`src/rtl/cop_issue_ctrl.sv`:
```
// Issue controller/arbiter sharing one crypto compute unit between two requesters.
// Define COP_ARB_RR_EN for round-robin arbitration; otherwise port 0 has fixed priority.
module cop_issue_ctrl #(
  parameter int unsigned LATENCY = 2,
  parameter int unsigned TAG_W   = 4
) (
  input  logic             clk,
  input  logic             rst,
  input  logic             req0_valid,
  output logic             req0_ready,
  input  logic [3:0]       req0_op,
  input  logic [31:0]      req0_rs1,
  input  logic [31:0]      req0_rs2,
  input  logic [15:0]      req0_imm,
  input  logic [TAG_W-1:0] req0_tag,
  input  logic             req1_valid,
  output logic             req1_ready,
  input  logic [3:0]       req1_op,
  input  logic [31:0]      req1_rs1,
  input  logic [31:0]      req1_rs2,
  input  logic [15:0]      req1_imm,
  input  logic [TAG_W-1:0] req1_tag,
  output logic [3:0]       cu_operation,
  output logic [31:0]      cu_rs1,
  output logic [31:0]      cu_rs2,
  output logic [15:0]      cu_immediate,
  input  logic [31:0]      cu_out,
  output logic             rsp_valid,
  input  logic             rsp_ready,
  output logic [31:0]      rsp_data,
  output logic [TAG_W-1:0] rsp_tag,
  output logic             rsp_src,
  output logic             busy
);

  localparam int unsigned CNT_W = 4;

  if (LATENCY == 0 || LATENCY > 15) begin : g_latency_check
    $error("cop_issue_ctrl: LATENCY must be in 1..15");
  end

  typedef enum logic [1:0] {
    ST_IDLE = 2'd0,
    ST_EXEC = 2'd1,
    ST_RESP = 2'd2
  } state_t;

  state_t           state;
  state_t           state_nxt;
  logic [CNT_W-1:0] cnt;
  logic             last_grant;
  logic             pick1_c;
  logic             grant_c;
  logic             cnt_last_c;

  assign cnt_last_c = (cnt == CNT_W'(1));

  // Arbiter: selects port 1 when it should win; a lone valid port always wins.
  always_comb begin
    pick1_c = 1'b0;
`ifdef COP_ARB_RR_EN
    if (req0_valid && req1_valid) begin
      pick1_c = ~last_grant;
    end else begin
      pick1_c = req1_valid;
    end
`else
    pick1_c = req1_valid && !req0_valid;
`endif
  end

  // State register.
  always_ff @(posedge clk or negedge rst) begin
    if (!rst) begin
      state <= ST_IDLE;
    end else begin
      state <= state_nxt;
    end
  end

  // Next-state logic.
  always_comb begin
    state_nxt = state;
    case (state)
      ST_IDLE: if (grant_c)    state_nxt = ST_EXEC;
      ST_EXEC: if (cnt_last_c) state_nxt = ST_RESP;
      ST_RESP: if (rsp_ready)  state_nxt = ST_IDLE;
      default:                 state_nxt = ST_IDLE;
    endcase
  end

  // Output decode; ready is held low while reset is asserted.
  always_comb begin
    req0_ready = 1'b0;
    req1_ready = 1'b0;
    grant_c    = 1'b0;
    busy       = 1'b0;
    rsp_valid  = 1'b0;
    case (state)
      ST_IDLE: begin
        req0_ready = rst && req0_valid && !pick1_c;
        req1_ready = rst && req1_valid && pick1_c;
        grant_c    = req0_ready || req1_ready;
      end
      ST_EXEC: busy = 1'b1;
      ST_RESP: begin
        busy      = 1'b1;
        rsp_valid = 1'b1;
      end
      default: ;
    endcase
  end

  // Compute-unit operand registers and response identity, loaded only on a grant.
  always_ff @(posedge clk or negedge rst) begin
    if (!rst) begin
      cu_operation <= 4'd0;
      cu_rs1       <= 32'd0;
      cu_rs2       <= 32'd0;
      cu_immediate <= 16'd0;
      rsp_tag      <= TAG_W'(0);
      rsp_src      <= 1'b0;
    end else if (grant_c) begin
      cu_operation <= pick1_c ? req1_op  : req0_op;
      cu_rs1       <= pick1_c ? req1_rs1 : req0_rs1;
      cu_rs2       <= pick1_c ? req1_rs2 : req0_rs2;
      cu_immediate <= pick1_c ? req1_imm : req0_imm;
      rsp_tag      <= pick1_c ? req1_tag : req0_tag;
      rsp_src      <= pick1_c;
    end
  end

  // Settle counter: loaded on grant, counts down while operands are held.
  always_ff @(posedge clk or negedge rst) begin
    if (!rst) begin
      cnt <= CNT_W'(0);
    end else if (grant_c) begin
      cnt <= CNT_W'(LATENCY);
    end else if (state == ST_EXEC && cnt != CNT_W'(0)) begin
      cnt <= cnt - CNT_W'(1);
    end
  end

  // Result capture on the last settle cycle; held through the response handshake.
  always_ff @(posedge clk or negedge rst) begin
    if (!rst) begin
      rsp_data <= 32'd0;
    end else if (state == ST_EXEC && cnt_last_c) begin
      rsp_data <= cu_out;
    end
  end

  // Last granted port; reset to 1 so port 0 takes the first contested grant.
  always_ff @(posedge clk or negedge rst) begin
    if (!rst) begin
      last_grant <= 1'b1;
    end else begin
      last_grant <= grant_c ? pick1_c : last_grant;
    end
  end

endmodule

```
`config.mk`:
```
export PLATFORM = ihp-sg13g2
export DESIGN_NAME = cop_issue_ctrl
export DESIGN_NICKNAME = d
export VERILOG_FILES = /design/src/rtl/cop_issue_ctrl.sv
export SDC_FILE = /design/constraint.sdc
export NUM_CORES = 1
export LEC_CHECK = 0
export ABC_AREA = 1
export BUFFER_PORTS_ARGS = -buffer_cell sg13g2_buf_1
export CELL_PAD_IN_SITES_DETAIL_PLACEMENT = 1
export CELL_PAD_IN_SITES_GLOBAL_PLACEMENT = 1
export CORE_MARGIN = 35
export CORE_UTILIZATION = 30
export CTS_CLUSTER_DIAMETER = 50
export DETAILED_ROUTE_END_ITERATION = 8
export GPL_ROUTABILITY_DRIVEN = 0
export PLACE_DENSITY_LB_ADDON = 0.1
export SKIP_LAST_GASP = 1
export SYNTH_ARGS = -nofsm -noshare
export SYNTH_HDL_FRONTEND = slang
export SYNTH_SLANG_ARGS = --single-unit
export TNS_END_PERCENT = 10
```
`constraint.sdc`:
```
create_clock -name clk -period 2.5 [get_ports clk]
set_input_delay 0.25 -clock clk [delete_from_list [all_inputs] [get_ports clk]]
set_output_delay 0.25 -clock clk [all_outputs]
set_load 0.01 [all_outputs]
```
-- Word level (Yosys, flattened, before mapping)
Index checks and enable logic that the tools add are counted.
- bits of input ports: 213
- word-level logic and storage cells: 47
- output and inout bits: 125
- register bits after elaboration: 127
- reductions and logical operators: 15
- equality and inequality tests: 6
- add/sub/neg operators: 1
- mux-type cells: 16
- operators by type and width (operator ; count):
    two-way mux 32 bit ; 2
    two-way mux 16 bit ; 1
    two-way mux 4 bit ; 4
    logical AND 1 bit ; 7
    two-way mux 2 bit ; 3
    inequality test 2 bit (second input constant) ; 3
    one-hot mux 2 bit (3 select lines) ; 1
    two-way mux 1 bit ; 5
    == test 4 x 1 -> 1 bit (second input constant) ; 1
    nonzero test 4 bit ; 1
    subtractor 4 x 1 -> 4 bit (second input constant) ; 1
    AND reduction 3 bit ; 1
    == test 2 x 1 -> 1 bit (second input constant) ; 1
    == test 2 bit (second input constant) ; 1
    zero test 1 bit ; 2
    zero test 2 bit ; 1
    nonzero test 2 bit ; 1
    OR reduction 2 bit ; 1
    logical OR 1 bit ; 1

-- Longest topological paths before layout
- depth in word-level cells: 8
- gate-level depth with buffers: 8
- gate-level depth less buffers: 6

-- Worst setup path after synthesis
OpenSTA, ideal clock, no wires.
- path type: input -> output
- from: input req0_valid
- to: output req1_ready
- data arrival time: 0.759 ns
- buffers on the path: 3
- stages on the path: 7
- data required time: 2.250 ns
- setup slack: 1.491 ns
- path through: inv_1 nand2_1 buf_2 buf_4 buf_4 nand2b_1 inv_1
- cells in the longest elaborated chain, start to end: 4
- RTL lines (item ; line ; source):
    start: declaration ; 9 ; input logic req0_valid,
    zero test 1 bit ; 68 ; pick1_c = req1_valid && !req0_valid;
    logical AND 1 bit ; 68 ;
    logical AND 1 bit ; 102 ; req1_ready = rst && req1_valid && pick1_c;
    two-way mux 1 bit ; 99 ; case (state)
    end: declaration ; 17 ; output logic req1_ready,
Every way passes these cells.

-- Worst setup path in the final report
- from: register cnt[2]
- to: register rsp_data[18]
- cells in the longest elaborated chain, start to end: 2
- RTL lines (item ; line ; source):
    start: declaration ; 50 ; logic [CNT_W-1:0] cnt;
    start signal: assignment ; 138 ; cnt <= CNT_W'(LATENCY);
    start signal: assignment ; 140 ; cnt <= cnt - CNT_W'(1);
    == test 4 x 1 -> 1 bit ; 56 ; assign cnt_last_c = (cnt == CNT_W'(1));
    logical AND 1 bit ; 148 ; end else if (state == ST_EXEC && cnt_last_c) begin
    end signal: assignment ; 149 ; rsp_data <= cu_out;
    end: declaration ; 30 ; output logic [31:0] rsp_data,
Every way passes these cells.
A chain may end at the register's enable or synchronous reset.

==> results.md <==
- Post-CTS setup buffers: 0
- Full die area: 69200 sq um
- Crit path max fanout: 8
- # rows: 50
- Clock Tree Root: buf_8
- IO Pins: 338
- Final hold vios: 0
- Setup ws final: 1.08 ns
- Routed WL per cell: 34.7 um
- Outcome: finished, violations left
- Final worst path period share: 0.569
- Largest net degree at the start of global routing: 17
- Reg-to-reg endpoint: rsp_data[18]$_DFFE_PN0P_
- Total negative slack: 0 ns
- Clock Sinks: 127
- Clock transition at path regs: 0.02 ns
- Yosys top cell area share: 0.557
- Flops & latches, synth: 127
- Fillers: 2650
- Worst Setup EP: rsp_data[18]$_DFFE_PN0P_
- Chip height: 263 um
- Worst R2R Start: cnt[2]$_DFFE_PN0P_
- Die X-Extent: 263 um
- Final clock skew: 0.00335 ns
- PwrDens: 612 nW/um^2
- Pleak: 1320 nW
- Critical Path Source Type: flop
- Min Tclk post-route: 1.42 ns
- Synth unique cells: 18
- First-pass GRT wire length: 53.3 mm
- DR DRC count: 0
- Synth Cell Area: 11200 sq um
- Placed Area: 13700 sq um
- Global-route usage over all layers: 0.0716
- Final ANT Viol Nets: 0
- Count of cells along the worst register-to-register path: 8
- Max rail drop VDD: 5.60 mV
- CORE AREA: 36500 sq um
- Syn-to-layout area delta: 36.1%
- Slew margin rel.: 0.850
- Post-CTS sizing: 0
- Register-to-Register Setup Slack: 1.08 ns
- Iteration-0 DRC Markers: 202
- Clk Latency, worst-skew pair: 0.37 ns
- Synth top cells by count: 182 x o21ai_1, 127 x dfrbpq_1, 101 x nand2_1
- Tot Pwr: 9.31 mW
- Nature of the critical path endpoint: flop
- Failing checks: max-fanout violations
- Vias in the first global route: 6600
- Syn avg cell area: 16.7 sq um
- CTS buffer count: 49
- Vias/cell: 5.34
- Fmax: 703 MHz
- Pre-CTS WS: 0.869 ns
- CTS max path bufs: 3
- Initial antenna violation count: 0
- Tap Count: 0
- Post-synth net total: 881
- Total gr overflow: 0
- TritonCTS clock tree: done
- Cell area after layout: 15200 sq um
- Unrepaired setup endpoints after global routing: no
- Routed WL: 38.2 mm
- Req. time, crit path: 2.75 ns
- Final #Nets: 1314
- Fraction of layout cells with a size suffix above 1: 0.104
- I/O Buffers: 337
- Antenna Cells: 0
- Top-count cell post-synth: o21ai_1
- Slew Viols, Final: 0
- Area contributors post-synth: dfrbpq_1 56%, o21ai_1 15%, nand2b_1 7.2%, nand2_1 6.6%, nand2_2 5.7%
- H-tree depth: 5
- Top FF cell, synth: dfrbpq_1
- Setup CP Type: flop to flop
- HP Class: primary input to flop
- Sequential share of the synthesized area: 0.557
- Yosys Warn Count: 1
- Critical path arrival: 1.67 ns
- Starting Density: 0.307
- Vias: 5869
- Worst-margin pin slew: 0.375 ns
- Final Setup Violations: 0
- Drt pass-1 iters: 4
- Mapped Cells: 668
- Hold Buf Count CTS: 0
- Area leader, netlist: dfrbpq_1
- Maximum Capacitance Violations: 0
- Max-fanout violation count: 1
- CP Launch Point: cnt[2]$_DFFE_PN0P_
- Hpwl dp: 33.2 mm
==> worst min path at each step <==
stage                              from                       end  slack (ns)  depth (start not counted)
6_report                      rsp_ready      state[1]$_DFFE_PN0P_        0.06                          2
5_1_grt                      cu_out[19]  rsp_data[19]$_DFFE_PN0P_        0.03                          3
4_1_cts                      cu_out[13]  rsp_data[13]$_DFFE_PN0P_        0.03                          3
3_5_place_dp   rsp_data[11]$_DFFE_PN0P_  rsp_data[11]$_DFFE_PN0P_        0.28                          2
3_3_place_gp   rsp_data[16]$_DFFE_PN0P_  rsp_data[16]$_DFFE_PN0P_        0.28                          2
2_1_floorplan        cnt[3]$_DFFE_PN0P_        cnt[3]$_DFFE_PN0P_        0.26                          2
==> layout make-up <==
type,count,area [sq um],area share
sequential,127,6220,0.409
multi-input combinational,479,4280,0.281
timing repair buffer,433,3150,0.207
clock buffer,49,1500,0.0988
inverter,11,61.7,0.00405
clock inverter,1,5.44,0.000358
==> report_power, final <==
| part | total, mW | switching (mW) | internal, mW |
|---|---|---|---|
| combinational | 2.25 | 1.43 | 0.820 |
| clock | 2.64 | 0.750 | 1.89 |
| sequential | 4.42 | 0.326 | 4.10 |
| total | 9.31 | 2.50 | 6.81 |
==> placed cells by master (no fill, tap or decap), types with 11 or more instances in the layout <==
cell and instances:
buf_1 431, buf_16 16, buf_8 33, dfrbpq_1 127, inv_1 11, nand2_1 101, nand2_2 59, nand2b_1 89
nand3_1 37, o21ai_1 182
==> flip-flops by register name (all words and copies together) (netlist names) <==
signal and cells:
cnt 4, rsp_src 1, rsp_tag 4, cu_immediate 16, rsp_data 32, cu_rs2 32
state 2, cu_operation 4, cu_rs1 32
==> metal layers <==
metal | share of wire | up-vias | GRT usage | routed length [um]
Metal5 | 0 | - | 0 | 0
Metal4 | 0.0064 | 0 | 0 | 243
Metal3 | 0.48 | 24 | 0.124 | 18300
Metal2 | 0.52 | 2662 | 0.167 | 19700
Metal1 | - | 3183 | - | -
==> metrics by stage <==
| stage | utilization | instances | hold slack [ns] |
|---|---|---|---|
| finish | 0.417 | 1100 | 0.0568 |
| floorplan | - | 668 | 0.264 |
| CTS | 0.417 | 1100 | 0.0279 |
| global route | 0.417 | 1100 | 0.0255 |
| global placement | 0.376 | 1050 | 0.275 |
| detailed placement | 0.376 | 1050 | 0.278 |
==> kinds of logic (layout without fill, tap and decap cells) <==
group | Yosys count | count (layout) | synth area share
DFF | 127 | 127 | 0.557
AOI/OAI and AO/OA | 183 | 183 | 0.149
buffers and inverters | 62 | 494 | 0.0605
and+or+nand+nor | 296 | 296 | 0.234
==> critical path, stage by stage (launching register included) <==
cell,delay [ns]
dfrbpq_1,0.19
nor2_2,0.09
inv_2,0.05
nor3_2,0.22
buf_1,0.20
buf_1,0.18
buf_1,0.18
nand3_1,0.14
nand2_2,0.06
(Power assumes the default switching activity.)
